<file path="src/rtl/fifo_stream_drain_if.sv">
// Purpose : handshake bundle between fifo_stream_drain, its FIFO and its stream consumer.
// Ports   : FIFO read side (enable, empty, data, rd_en), stream side (valid, data, ready),
//           accepted-beat counter. 'master' is the drain's view, 'slave' the environment's.
interface fifo_stream_drain_if #(
  parameter int DATA_WIDTH  = 64,
  parameter int COUNT_WIDTH = 16
);
  logic                   enable_i;
  logic                   fifo_empty_i;
  logic [DATA_WIDTH-1:0]  fifo_data_i;
  logic                   fifo_rd_en_o;
  logic                   m_valid_o;
  logic [DATA_WIDTH-1:0]  m_data_o;
  logic                   m_ready_i;
  logic [COUNT_WIDTH-1:0] beat_count_o;

  modport master (
    input  enable_i, fifo_empty_i, fifo_data_i, m_ready_i,
    output fifo_rd_en_o, m_valid_o, m_data_o, beat_count_o
  );

  modport slave (
    output enable_i, fifo_empty_i, fifo_data_i, m_ready_i,
    input  fifo_rd_en_o, m_valid_o, m_data_o, beat_count_o
  );
endinterface

</file>
<file path="src/rtl/fifo_stream_drain.sv">
// Purpose : pops a 1-cycle-latency sync FIFO and presents words on a valid/ready stream via a 2-entry skid buffer.
// Latency : rd_en sampled at edge N -> word captured into head at edge N+1 -> m_valid_o high after that edge.
// Backpr. : reads are credit-limited to the 2 buffer slots; with m_ready_i low at most 2 words are pulled.
// Ports   : clk_i, rst_i (sync, active-high); bus (master modport) carries enable_i, fifo_empty_i,
//           fifo_data_i, fifo_rd_en_o, m_valid_o, m_data_o, m_ready_i, beat_count_o.
module fifo_stream_drain #(
  parameter int DATA_WIDTH  = 64,
  parameter int COUNT_WIDTH = 16
) (
  input  logic                 clk_i,
  input  logic                 rst_i,
  fifo_stream_drain_if.master  bus
);

  typedef enum logic [1:0] {
    S_EMPTY = 2'd0,
    S_ONE   = 2'd1,
    S_TWO   = 2'd2
  } state_t;

  state_t                 state_q, state_d;
  logic [DATA_WIDTH-1:0]  head_q, head_d;
  logic [DATA_WIDTH-1:0]  spare_q, spare_d;
  logic                   inflight_q, inflight_d;
  logic [COUNT_WIDTH-1:0] count_q, count_d;

  logic       pop;
  logic       arrive;
  logic       rd_en;
  logic [2:0] slots_used;

  assign pop    = (state_q != S_EMPTY) & bus.m_ready_i;
  // A read issued last cycle delivers its word on fifo_data_i this cycle.
  assign arrive = inflight_q;

  // Slots committed after this edge: buffered + returning - leaving. Pop can only
  // happen with occupancy >= 1, so this never underflows. The combinational path
  // from m_ready_i lets a slot freed this cycle be refilled immediately.
  assign slots_used = {1'b0, state_q} + {2'b00, inflight_q} - {2'b00, pop};

  // Gated by reset so no FIFO word is popped and then thrown away during reset.
  assign rd_en = ~rst_i & bus.enable_i & ~bus.fifo_empty_i & (slots_used < 3'd2);

  assign inflight_d = rd_en;
  assign count_d    = count_q + COUNT_WIDTH'(pop);

  always_comb begin
    state_d = state_q;
    head_d  = head_q;
    spare_d = spare_q;
    unique case (state_q)
      S_EMPTY: begin
        if (arrive) begin
          head_d  = bus.fifo_data_i;
          state_d = S_ONE;
        end
      end
      S_ONE: begin
        if (arrive && !pop) begin
          spare_d = bus.fifo_data_i;
          state_d = S_TWO;
        end else if (arrive && pop) begin
          head_d  = bus.fifo_data_i;
        end else if (pop) begin
          state_d = S_EMPTY;
        end
      end
      S_TWO: begin
        if (pop) begin
          head_d  = spare_q;
          state_d = S_ONE;
        end
      end
      default: state_d = S_EMPTY;
    endcase
  end

  always_ff @(posedge clk_i) begin
    if (rst_i) begin
      state_q    <= S_EMPTY;
      head_q     <= '0;
      spare_q    <= '0;
      inflight_q <= 1'b0;
      count_q    <= '0;
    end else begin
      state_q    <= state_d;
      head_q     <= head_d;
      spare_q    <= spare_d;
      inflight_q <= inflight_d;
      count_q    <= count_d;
    end
  end

  assign bus.fifo_rd_en_o = rd_en;
  assign bus.m_valid_o    = (state_q != S_EMPTY);
  // head_q is only rewritten on arrive/pop, so data holds while valid is low.
  assign bus.m_data_o     = head_q;
  assign bus.beat_count_o = count_q;

  // The read credit rule makes a word arriving into a full buffer impossible.
  a_no_arrive_when_full: assert property (
    @(posedge clk_i) disable iff (rst_i) !((state_q == S_TWO) && inflight_q)
  );

endmodule
</file>
<file path="src/flat_wrapper.sv">
// flat-port wrapper written by rule: the top's interface ports become plain ports
module fifo_stream_drain_flat 
#(
  parameter int DATA_WIDTH  = 64,
  parameter int COUNT_WIDTH = 16
)
  (clk_i, rst_i, bus_enable_i, bus_fifo_empty_i, bus_fifo_data_i, bus_m_ready_i, bus_fifo_rd_en_o, bus_m_valid_o, bus_m_data_o, bus_beat_count_o);
  fifo_stream_drain_if #(.DATA_WIDTH(DATA_WIDTH), .COUNT_WIDTH(COUNT_WIDTH)) bus_i ();
  input  logic clk_i;
  input  logic rst_i;
  input wire logic [$bits(bus_i.enable_i)-1:0] bus_enable_i;
  input wire logic [$bits(bus_i.fifo_empty_i)-1:0] bus_fifo_empty_i;
  input wire logic [$bits(bus_i.fifo_data_i)-1:0] bus_fifo_data_i;
  input wire logic [$bits(bus_i.m_ready_i)-1:0] bus_m_ready_i;
  output wire logic [$bits(bus_i.fifo_rd_en_o)-1:0] bus_fifo_rd_en_o;
  output wire logic [$bits(bus_i.m_valid_o)-1:0] bus_m_valid_o;
  output wire logic [$bits(bus_i.m_data_o)-1:0] bus_m_data_o;
  output wire logic [$bits(bus_i.beat_count_o)-1:0] bus_beat_count_o;
  assign bus_i.enable_i = bus_enable_i;
  assign bus_i.fifo_empty_i = bus_fifo_empty_i;
  assign bus_i.fifo_data_i = bus_fifo_data_i;
  assign bus_i.m_ready_i = bus_m_ready_i;
  assign bus_fifo_rd_en_o = bus_i.fifo_rd_en_o;
  assign bus_m_valid_o = bus_i.m_valid_o;
  assign bus_m_data_o = bus_i.m_data_o;
  assign bus_beat_count_o = bus_i.beat_count_o;
  fifo_stream_drain #(.DATA_WIDTH(DATA_WIDTH), .COUNT_WIDTH(COUNT_WIDTH)) u_core (.clk_i(clk_i), .rst_i(rst_i), .bus(bus_i));
endmodule
</file>
<file path="config.mk">
export PLATFORM = ihp-sg13g2
export DESIGN_NAME = fifo_stream_drain_flat
export DESIGN_NICKNAME = d
export VERILOG_FILES = /design/src/rtl/fifo_stream_drain_if.sv /design/src/rtl/fifo_stream_drain.sv /design/src/flat_wrapper.sv
export SDC_FILE = /design/constraint.sdc
export NUM_CORES = 1
export LEC_CHECK = 0
export BUFFER_PORTS_ARGS = -buffer_cell sg13g2_buf_2
export CORE_MARGIN = 20
export CORE_UTILIZATION = 40
export CTS_BUF_LIST = sg13g2_buf_4 sg13g2_buf_8 sg13g2_buf_16
export DETAILED_ROUTE_END_ITERATION = 8
export SYNTH_ARGS = -nofsm -noshare
export SYNTH_HDL_FRONTEND = slang
export SYNTH_SLANG_ARGS = --single-unit
</file>
<file path="constraint.sdc">
create_clock -name clk_i -period 1 [get_ports clk_i]
set_input_delay 0.15 -clock clk_i [delete_from_list [all_inputs] [get_ports clk_i]]
set_output_delay 0.15 -clock clk_i [all_outputs]
set_load 0.005 [all_outputs]
</file>
==> results of run 1 <==
-- kinds of logic after synthesis --
logic type | count (synthesis) | share of synthesized area [%]
AOI/OAI and AO/OA | 87 | 6.14
and+or+nand+nor | 375 | 23.0
DFF | 147 | 55.6
xor gates and xnor gates | 8 | 0.897
other | 1 | 0.0561
buffers and inverters | 66 | 5.05
muxes | 66 | 9.25
-- flip-flops by register name, summed over array words and instances (netlist names) --
| register | count |
|---|---|
| u_core.arrive | 1 |
| u_core.bus.beat_count_o | 16 |
| u_core.bus.m_data_o | 64 |
| u_core.spare_q | 64 |
| u_core.state_q | 2 |
-- final timing paths --
check / cells after the start / slack [ps] / start / endpoint
setup / recovery: 5 / -200 / u_core.arrive / bus_fifo_rd_en_o
hold / removal: 3 / 100 / rst_i / u_core.spare_q[35]
setup reg to reg: 11 / -170 / u_core.arrive / u_core.arrive
hold reg to reg: 2 / 290 / u_core.spare_q[37] / u_core.spare_q[37]
-- stage by stage --
stage | power, W | util [%] | setup WS, ps
3_5_place_dp | 0.00904 | 52.2 | -126
5_1_grt | 0.0167 | 66.0 | -270
2_1_floorplan | 0.00865 | - | -4.19
4_1_cts | 0.0163 | 65.5 | -195
6_report | 0.0162 | 66.0 | -205
3_3_place_gp | 0.00904 | 52.2 | -84.9
-- worst register-to-register path: stages, from the launching register on --
cell	delay (ps)
dfrbpq_2	190
buf_8	70
o21ai_1	100
nand3_1	130
buf_1	90
buf_1	60
buf_2	70
buf_1	70
buf_1	70
buf_1	70
buf_1	70
a21oi_2	50
-- cells in the final DEF, fill, tap and decap left out --
master,Yosys,layout
nor4_2,1,3
nand4_1,5,5
dlygate4sd3_1,0,64
nor2b_1,5,4
nor3_1,65,23
a22oi_1,1,1
nand2_2,0,24
buf_4,17,7
a21o_1,1,1
buf_8,2,70
nand3_1,2,2
or4_1,1,1
a21oi_1,75,61
nand2_1,136,112
buf_2,19,170
tiehi,1,147
or2_1,2,2
xnor2_1,7,7
inv_1,9,22
nand3b_1,1,1
and2_1,1,1
dfrbpq_1,147,140
a21oi_2,0,14
and4_2,1,1
o21ai_1,10,10
xor2_1,1,1
nor2_2,0,60
nor2b_2,0,1
nor2_1,141,81
or3_1,5,5
dfrbpq_2,0,7
buf_1,19,77
buf_16,0,33
nor3_2,2,44
mux2_1,66,66
nand2b_1,5,5
-- per-layer routing --
layer | global-route usage, % | routed length, um | share of wire [%]
Metal5 | 0 | 2 | 0.0069
Metal4 | 0.0734 | 395 | 1.4
Metal3 | 12.8 | 12800 | 44
Metal2 | 20.3 | 16000 | 55
-- cell type report --
class	instances	area, sq um	area share, %
timing repair buffer	372	4890	23.8
multi-input combinational	536	5790	28.1
tie	147	1070	5.18
clock buffer	49	1500	7.31
clock inverter	13	70.8	0.344
sequential	147	7210	35.0
inverter	9	49.0	0.238
-- power by group through the flow --
| stage | logic (W) | clock network (W) | registers, W |
|---|---|---|---|
| floorplan | 0.000377 | 0 | 0.00827 |
| global placement | 0.000757 | 0 | 0.00828 |
| detailed placement | 0.000761 | 0 | 0.00828 |
| CTS | 0.00108 | 0.00697 | 0.00823 |
| global route | 0.00120 | 0.00729 | 0.00824 |
| finish | 0.00110 | 0.00689 | 0.00823 |
-- timing repair --
item,in CTS,in global routing
pin swaps,63,14
resized for setup,202,18
gates cloned,0,0
hold endpoints to repair,64,0
hold buffers,64,0
setup buffers,25,8
endpoints found under the setup margin,132,146
==> flow_metrics.py, run 1 <==
metrics = {
    "detailed_routing": {
        "wirelength_um": 29100,
        "drc": 0,
        "vias": 6457,
        "antenna_left": 0,
        "avgViaCountPerCell": 5.07,
        "drtIter0Drc": 258,
        "drt-wirelength-per-cell_um": 22.9,
        "first_pass_iters": 4,
    },
    "timing": {
        "relSlewSlack_pct": 91.0,
        "fin_crit_ps": 1200,
        "timing_hold_violations_final": 0,
        "setup-violations-final": 132,
        "drv_fanout": 1,
        "fin_crit_sh_pct": 120,
        "fin_skew_ps": 3.84,
        "drv_slew": 0,
        "tightestPinTransition_ps": 226,
        "tns_ps": -4250,
        "fin_ws_ps": -205,
        "fmax_mhz": 830,
        "rsz0062_at_grt": "true",
        "holdWs_ps": 96.4,
    },
    "cells_and_area": {
        "layout-drive-gt1-share_pct": 34.1,
        "finalInstanceArea_sq_um": 20600,
        "fill_cells": 1513,
        "final_cells": 1273,
        "nets": 1331,
        "num_antenna_cells": 0,
        "area_growth_syn_to_layout_pct": 59.1,
    },
    "cts": {
        "cts_tree": "built",
        "clk_pin_slew_ps": 30,
        "cts_sinks": 147,
        "clk_path_buf_depth": 3,
        "cts-root-buf": "buf_8",
        "insertion_delay_ps": 370,
        "htreeDepth": 5,
        "cts_buffers": 49,
    },
    "power": {
        "p_clk_share_pct": 42.5,
        "p_int_w": 0.0135,
        "p_leak_nw": 839,
        "p_sw_share_pct": 16.5,
        "ir_worst_vdd_v": 0.0146,
        "pwr-share-comb_pct": 6.8,
        "seqPwrFrac_pct": 50.8,
        "p_switching_w": 0.00267,
        "power_density_nw_per_um2": 788,
    },
    "logic_synthesis": {
        "syn_area_sq_um": 12900,
        "synth_common_cells": "dfrbpq_1 (147), nor2_1 (141), nand2_1 (136)",
        "synth_area_per_cell_sq_um": 17.3,
        "synth_flop_cell": "dfrbpq_1",
        "ys_seq_area_share_pct": 55.6,
        "yosys_warnings": 1,
        "yosysMostFrequentCell": "dfrbpq_1",
        "yosysTopAreaCell": "dfrbpq_1",
        "synth_cell_type_count": 30,
        "synth_area_leaders": "dfrbpq_1 (56%), mux2_1 (9.3%), nor2_1 (7.9%), nand2_1 (7.6%), a21oi_1 (5.3%)",
        "ys_ff_latch": 147,
        "synth_top_cell_area_share_pct": 55.6,
        "syn_inst": 750,
    },
    "global_routing": {
        "grt_pass1_vias": 6974,
        "grt_pass1_wl_um": 45600,
        "grt_usage_pct": 8.09,
        "overflow": 0,
        "grt_max_degree": 17,
        "antenna_found_initial": 0,
    },
    "worst_setup_path": {
        "crit_path_end_kind": "primary output",
        "crit_chain": "buf_8, o21ai_1, nand3_1, a21oi_1, buf_2",
        "critPathKind": "register to primary output",
        "cp_top_family": "compound AO/OA/AOI/OAI gates",
        "cp_slowest_cell": "dfrbpq_2",
        "cp_max_fo": 3,
        "required_ps": 850,
        "cp_slowest_stage_delay_ps": 190,
        "cp-start-kind": "register",
        "cp.arrival_ps": 1050,
        "worst-path-buf-inv": 2,
    },
    "floorplan": {
        "die-area_sq_um": 48400,
        "start_util_pct": 41.5,
        "io_pins": 151,
        "core_region_area_sq_um": 31200,
        "taps": 0,
        "num_rows": 46,
        "fp.dieH_um": 220,
        "dieWidth_um": 220,
    },
    "placed_design": {
        "portBuffers": 150,
        "dp_cells": 1117,
        "place_area_sq_um": 16300,
        "gp_congestion": 0.530,
        "post-dp-hpwl_um": 20800,
    },
    "run_status": {
        "violations": "fanout limit, setup timing",
        "status": "complete, but fails checks",
    },
    "worst_hold_path": {
        "hp-class": "input pin to register",
    },
    "flow_run": {
        "drv_cap": 0,
    },
}
Note: power is estimated with default switching activity, not from simulation.
==> run 2: changes to the inputs <==
CORE_ASPECT_RATIO = 0.75   (was not set)
PLACE_DENSITY = 0.6   (was not set)
REMOVE_ABC_BUFFERS = 1   (was not set)
==> run 2 against run 1 <==
Against the previous run:
- the run still ends with fanout limit, setup timing unresolved
- non-clock buffer count up 6
- hold slack better by 1.0 ps
- routed wire length grew 11%
- sequential share of layout area is 3.1 points lower
- worst setup slack worse by 45 ps
- die area rose by 0.31%
- critical path type unchanged
- highest routed layer is now Metal4
==> flow_metrics.py, run 2 (synthesis results as in run 1) <==
metrics = {
    "cts": {
        "clk_pin_slew_ps": 30,
        "cts_buffers": 49,
        "htreeDepth": 5,
        "cts_tree": "built",
        "clk_path_buf_depth": 3,
        "cts_sinks": 147,
        "insertion_delay_ps": 370,
        "cts-root-buf": "buf_8",
    },
    "global_routing": {
        "grt_use_metal3_pct": 14.1,
        "grt_usage_pct": 8.54,
        "grt_pass1_wl_um": 48600,
        "antenna_found_initial": 0,
        "overflow": 0,
        "busiest_layer": "Metal2",
        "grt_max_degree": 17,
        "metal2_usage_pct": 20.7,
        "grt_pass1_vias": 7208,
        "metal4_usage_pct": 0,
    },
    "placed_design": {
        "post-dp-hpwl_um": 21700,
        "dp_cells": 1113,
        "portBuffers": 150,
        "gp_congestion": 0.529,
    },
    "timing": {
        "fin_crit_ps": 1250,
        "setup-violations-final": 146,
        "fin_skew_ps": 6.52,
        "timing_hold_violations_final": 0,
        "drv_fanout": 1,
        "fin_ws_ps": -249,
        "relSlewSlack_pct": 89.7,
        "fin_crit_sh_pct": 125,
        "fmax_mhz": 800,
        "drv_slew": 0,
        "rsz0062_at_grt": "true",
        "tightestPinTransition_ps": 259,
    },
    "flow_run": {
        "drv_cap": 0,
    },
    "run_status": {
        "violations": "fanout limit, setup timing",
        "status": "complete, but fails checks",
    },
    "detailed_routing": {
        "avgViaCountPerCell": 5.10,
        "first_pass_iters": 4,
        "wirelength_um": 32200,
        "drt-wirelength-per-cell_um": 25.2,
        "antenna_left": 0,
        "vias": 6522,
        "drtIter0Drc": 245,
        "drc": 0,
    },
    "power": {
        "ir_worst_vdd_v": 0.0128,
        "p_leak_nw": 791,
        "power_density_nw_per_um2": 728,
    },
    "floorplan": {
        "core_region_area_sq_um": 31400,
        "taps": 0,
        "start_util_pct": 41.3,
        "fp.dieH_um": 196,
        "num_rows": 40,
        "die-area_sq_um": 48500,
        "io_pins": 151,
        "dieWidth_um": 248,
    },
    "worst_hold_path": {
        "hp-class": "input pin to register",
    },
    "cells_and_area": {
        "nets": 1337,
        "fill_cells": 1301,
        "final_cells": 1279,
        "layout-drive-gt1-share_pct": 50.7,
        "final_util_pct": 71.9,
        "area_growth_syn_to_layout_pct": 74.2,
        "layout_commonest_cell": "buf_2",
        "multi_input_area_sq_um": 6700,
        "num_antenna_cells": 0,
        "layout_common_cells": "buf_2 (162), tiehi (147), dfrbpq_1 (144)",
        "seq_area_sq_um": 7210,
    },
    "worst_setup_path": {
        "critPathKind": "register to primary output",
        "cp.arrival_ps": 1100,
        "required_ps": 850,
        "cp_max_fo": 3,
        "crit_path_end_kind": "primary output",
        "r2r_slack_ps": -220,
        "cp-start-kind": "register",
    },
}
## run 2: cell types whose count changed in the layout (fill, tap and decap cells not counted), moves of 8 or more
cell,before,now
buf_16,33,60
nand2_2,24,109
nor3_1,23,1
nor3_2,44,66
buf_2,170,162
a21oi_2,14,64
a21oi_1,61,11
nand2_1,112,27
nor2_1,81,37
nor2_2,60,104
buf_1,77,66
## run 2: area by class of cell
type | count | area share (%)
multi-input cells | 536 | 29.7
clock inverters | 13 | 0.314
tie cells | 147 | 4.73
clock buffers | 49 | 6.67
repair buffers | 378 | 26.4
inverters | 9 | 0.217
flip-flops and latches | 147 | 32.0
## run 2: worst paths after layout
path	cells past startpoint	from	endpoint
worst max-delay path	6	u_core.arrive	bus_fifo_rd_en_o
worst max register to register	9	u_core.state_q[1]	u_core.bus.beat_count_o[5]
worst min register to register	2	u_core.spare_q[38]	u_core.spare_q[38]
worst min-delay path	4	bus_m_ready_i	u_core.bus.beat_count_o[2]
## run 2: what timing repair did
| item | CTS | global route |
|---|---|---|
| hold endpoints to repair | 65 | 0 |
| gates cloned | 0 | 0 |
| hold buffers | 65 | 0 |
| pin swaps | 143 | 109 |
| setup endpoints to repair | 143 | 148 |
| setup buffers | 31 | 18 |
| gates resized for setup | 345 | 143 |
## run 2: power by group
part / switching (W) / internal (W) / total [W]
registers: 0.0000699 / 0.00817 / 0.00824
clock network: 0.00212 / 0.00478 / 0.00689
logic: 0.000577 / 0.000701 / 0.00128
## run 2: critical path, stage by stage (launching register included)
cell	delay (ps)
dfrbpq_2	190
buf_8	70
o21ai_1	110
nand3_1	130
buf_1	100
a21oi_2	60
buf_2	80
## run 2: layer usage
metal	wire, um	up-vias	part of all wire [%]
Metal1	-	3526	-
Metal2	17900	2946	56
Metal3	14100	50	44
Metal4	236	0	0.73
Metal5	0	-	0
## run 2: per-stage QoR
step           cell area, sq um  total power (W)  setup slack [ps]  TNS, ps  hold WS [ps]
4_1_cts                   21600           0.0163              -190    -9400          76.7
6_report                  22500           0.0164              -249   -19430          97.4
3_3_place_gp              16400          0.00908             -99.2    -6640           284
2_1_floorplan             13400          0.00860             -1250  -142120           203
3_5_place_dp              16400          0.00908              -245   -12390           285
5_1_grt                   22500           0.0169              -376   -29430          91.0
==> run 3: changes to the inputs <==
--- a/config.mk
+++ b/config.mk
@@ -9,8 +9,8 @@
 export CORE_ASPECT_RATIO = 0.75
 export CORE_MARGIN = 20
-export CORE_UTILIZATION = 40
+export CORE_UTILIZATION = 50
 export CTS_BUF_LIST = sg13g2_buf_4 sg13g2_buf_8 sg13g2_buf_16
 export DETAILED_ROUTE_END_ITERATION = 8
-export PLACE_DENSITY = 0.6
+export PLACE_DENSITY = 0.74
 export REMOVE_ABC_BUFFERS = 1
 export SYNTH_ARGS = -nofsm -noshare
==> constraint.sdc (replaced) <==
create_clock -name clk_i -period 1 [get_ports clk_i]
set_input_delay 0.2 -clock clk_i [delete_from_list [all_inputs] [get_ports clk_i]]
set_output_delay 0.2 -clock clk_i [all_outputs]
set_load 0.005 [all_outputs]
==> run 3 against run 2 <==
Against the previous run:
- the run still ends with fanout limit, setup timing unresolved
- non-clock buffer count down 13
- global-route usage is 1.5 points higher
- critical path depth unchanged
- sequential power about the same
- final cell count shrank 1.0%
- sequential share of layout area rose by 2.3 points
- worst setup slack worse by 60 ps
- count of clock-buffer cells in the layout did not move
==> flow_metrics.py, run 3 (synthesis results as in run 1) <==
metrics = {
    "run_status": {
        "status": "complete, but fails checks",
        "violations": "fanout limit, setup timing",
    },
    "cts": {
        "clk_pin_slew_ps": 30,
        "clk_path_buf_depth": 3,
        "cts_tree": "built",
        "cts_sinks": 147,
        "htreeDepth": 5,
        "cts-root-buf": "buf_8",
        "insertion_delay_ps": 380,
        "cts_buffers": 49,
    },
    "detailed_routing": {
        "vias": 6702,
        "drtIter0Drc": 349,
        "drt-wirelength-per-cell_um": 25.8,
        "drc": 0,
        "avgViaCountPerCell": 5.29,
        "first_pass_iters": 4,
        "wirelength_um": 32700,
        "antenna_left": 0,
    },
    "cells_and_area": {
        "layout_commonest_cell": "buf_2",
        "num_antenna_cells": 0,
        "final_cells": 1266,
        "nets": 1324,
        "layout-drive-gt1-share_pct": 44.3,
        "area_growth_syn_to_layout_pct": 62.3,
        "final_util_pct": 83.3,
        "layout_common_cells": "buf_2 (187), tiehi (147), dfrbpq_1 (144)",
    },
    "global_routing": {
        "overflow": 0,
        "antenna_found_initial": 0,
        "grt_usage_pct": 10.1,
        "grt_max_degree": 17,
        "grt_pass1_wl_um": 47100,
        "grt_pass1_vias": 6921,
    },
    "timing": {
        "rsz0062_at_grt": "true",
        "fin_crit_sh_pct": 131,
        "fmax_mhz": 764,
        "fin_crit_ps": 1310,
        "tightestPinTransition_ps": 269,
        "fin_ws_ps": -309,
        "drv_slew": 0,
        "relSlewSlack_pct": 89.3,
        "drv_fanout": 1,
        "setup-violations-final": 139,
        "fin_skew_ps": 13.9,
        "tns_ps": -11120,
        "timing_hold_violations_final": 0,
    },
    "worst_hold_path": {
        "min_to": "u_core.spare_q[6]",
        "hp-start": "bus_fifo_data_i[6]",
        "worstHoldPathCells": 3,
        "hp-class": "input pin to register",
    },
    "worst_setup_path": {
        "cp_max_fo": 3,
        "required_ps": 800,
        "worst_r2r_startpoint": "u_core.arrive",
        "r2r_cells": 12,
        "crit_path_end_kind": "primary output",
        "r2r_slack_ps": -220,
        "critPathKind": "register to primary output",
        "cp.arrival_ps": 1110,
        "r2r_end": "u_core.arrive",
        "cp-start-kind": "register",
    },
    "floorplan": {
        "io_pins": 151,
        "start_util_pct": 51.3,
        "dieWidth_um": 226,
        "taps": 0,
        "core_region_area_sq_um": 25200,
        "num_rows": 36,
        "die-area_sq_um": 40500,
        "fp.dieH_um": 179,
    },
    "placed_design": {
        "place_ws_ps": -393,
        "dp_cells": 1130,
        "post-dp-hpwl_um": 21600,
        "gp_congestion": 0.526,
        "portBuffers": 150,
    },
    "power": {
        "p_leak_nw": 485,
        "design_power_total_w": 0.0163,
        "power_density_nw_per_um2": 774,
        "ir_worst_vdd_v": 0.0204,
    },
    "flow_run": {
        "drv_cap": 0,
    },
}
[run 3: changes by cell type in the layout (fill, tap and decap cells not counted), sizes merged]
cell	previous run	this run
dlygate4sd3	65	33
buf	362	381
[run 3: worst max path at each step]
stage,cells after the start,to,startpoint
floorplan,4,u_core.bus.m_data_o[0],u_core.state_q[1]
global placement,7,u_core.spare_q[4],bus_m_ready_i
detailed placement,8,u_core.bus.m_data_o[53],u_core.state_q[0]
CTS,5,bus_fifo_rd_en_o,u_core.arrive
global route,6,bus_fifo_rd_en_o,u_core.arrive
finish,6,bus_fifo_rd_en_o,u_core.arrive
[run 3: layout make-up]
| cell class | instances | area [sq um] |
|---|---|---|
| Clock inverter | 13 | 70.8 |
| Clock buffer | 49 | 1500 |
| Fill cell | 842 | 4210 |
| Multi-Input combinational cell | 536 | 6290 |
| Sequential cell | 147 | 7210 |
| Timing Repair Buffer | 365 | 4810 |
| Tie cell | 147 | 1070 |
| Inverter | 9 | 49.0 |
[run 3: layer usage]
| layer | global-route usage (%) | routed length [um] | part of all wire (%) | up-vias |
|---|---|---|---|---|
| Metal2 | 26.3 | 18600 | 57 | 3027 |
| Metal3 | 15.3 | 13100 | 40 | 175 |
| Metal5 | 0 | 29 | 0.089 | - |
| Metal4 | 0.0895 | 1040 | 3.2 | 4 |
| Metal1 | - | - | - | 3496 |
[run 3: worst max-delay path: stages (launching register included)]
cell and delay (ps):
dfrbpq_1 170, buf_2 80, o21ai_1 110, nand3_1 140, buf_1 100, a21oi_2 50, buf_2 80
[run 3: what timing repair did]
| item | CTS | global route |
|---|---|---|
| setup buffers | 46 | 8 |
| hold buffers | 19 | 14 |
| hold endpoints to repair | 19 | 14 |
| gates resized for setup | 242 | 117 |
| pin swaps | 115 | 21 |
| setup endpoints to repair | 143 | 154 |
[run 3: per-stage QoR]
stage,hold WS [ps],area [sq um]
after floorplan,253,13400
after global placement,283,16400
after detailed placement,287,16400
after CTS,0.429,20100
after global routing,-1.98,21000
final,15.4,21000
[run 3: power breakdown]
part / switching [W] / internal [W]
logic: 0.000548 / 0.000571
registers: 0.0000705 / 0.00817
clock network: 0.00212 / 0.00478
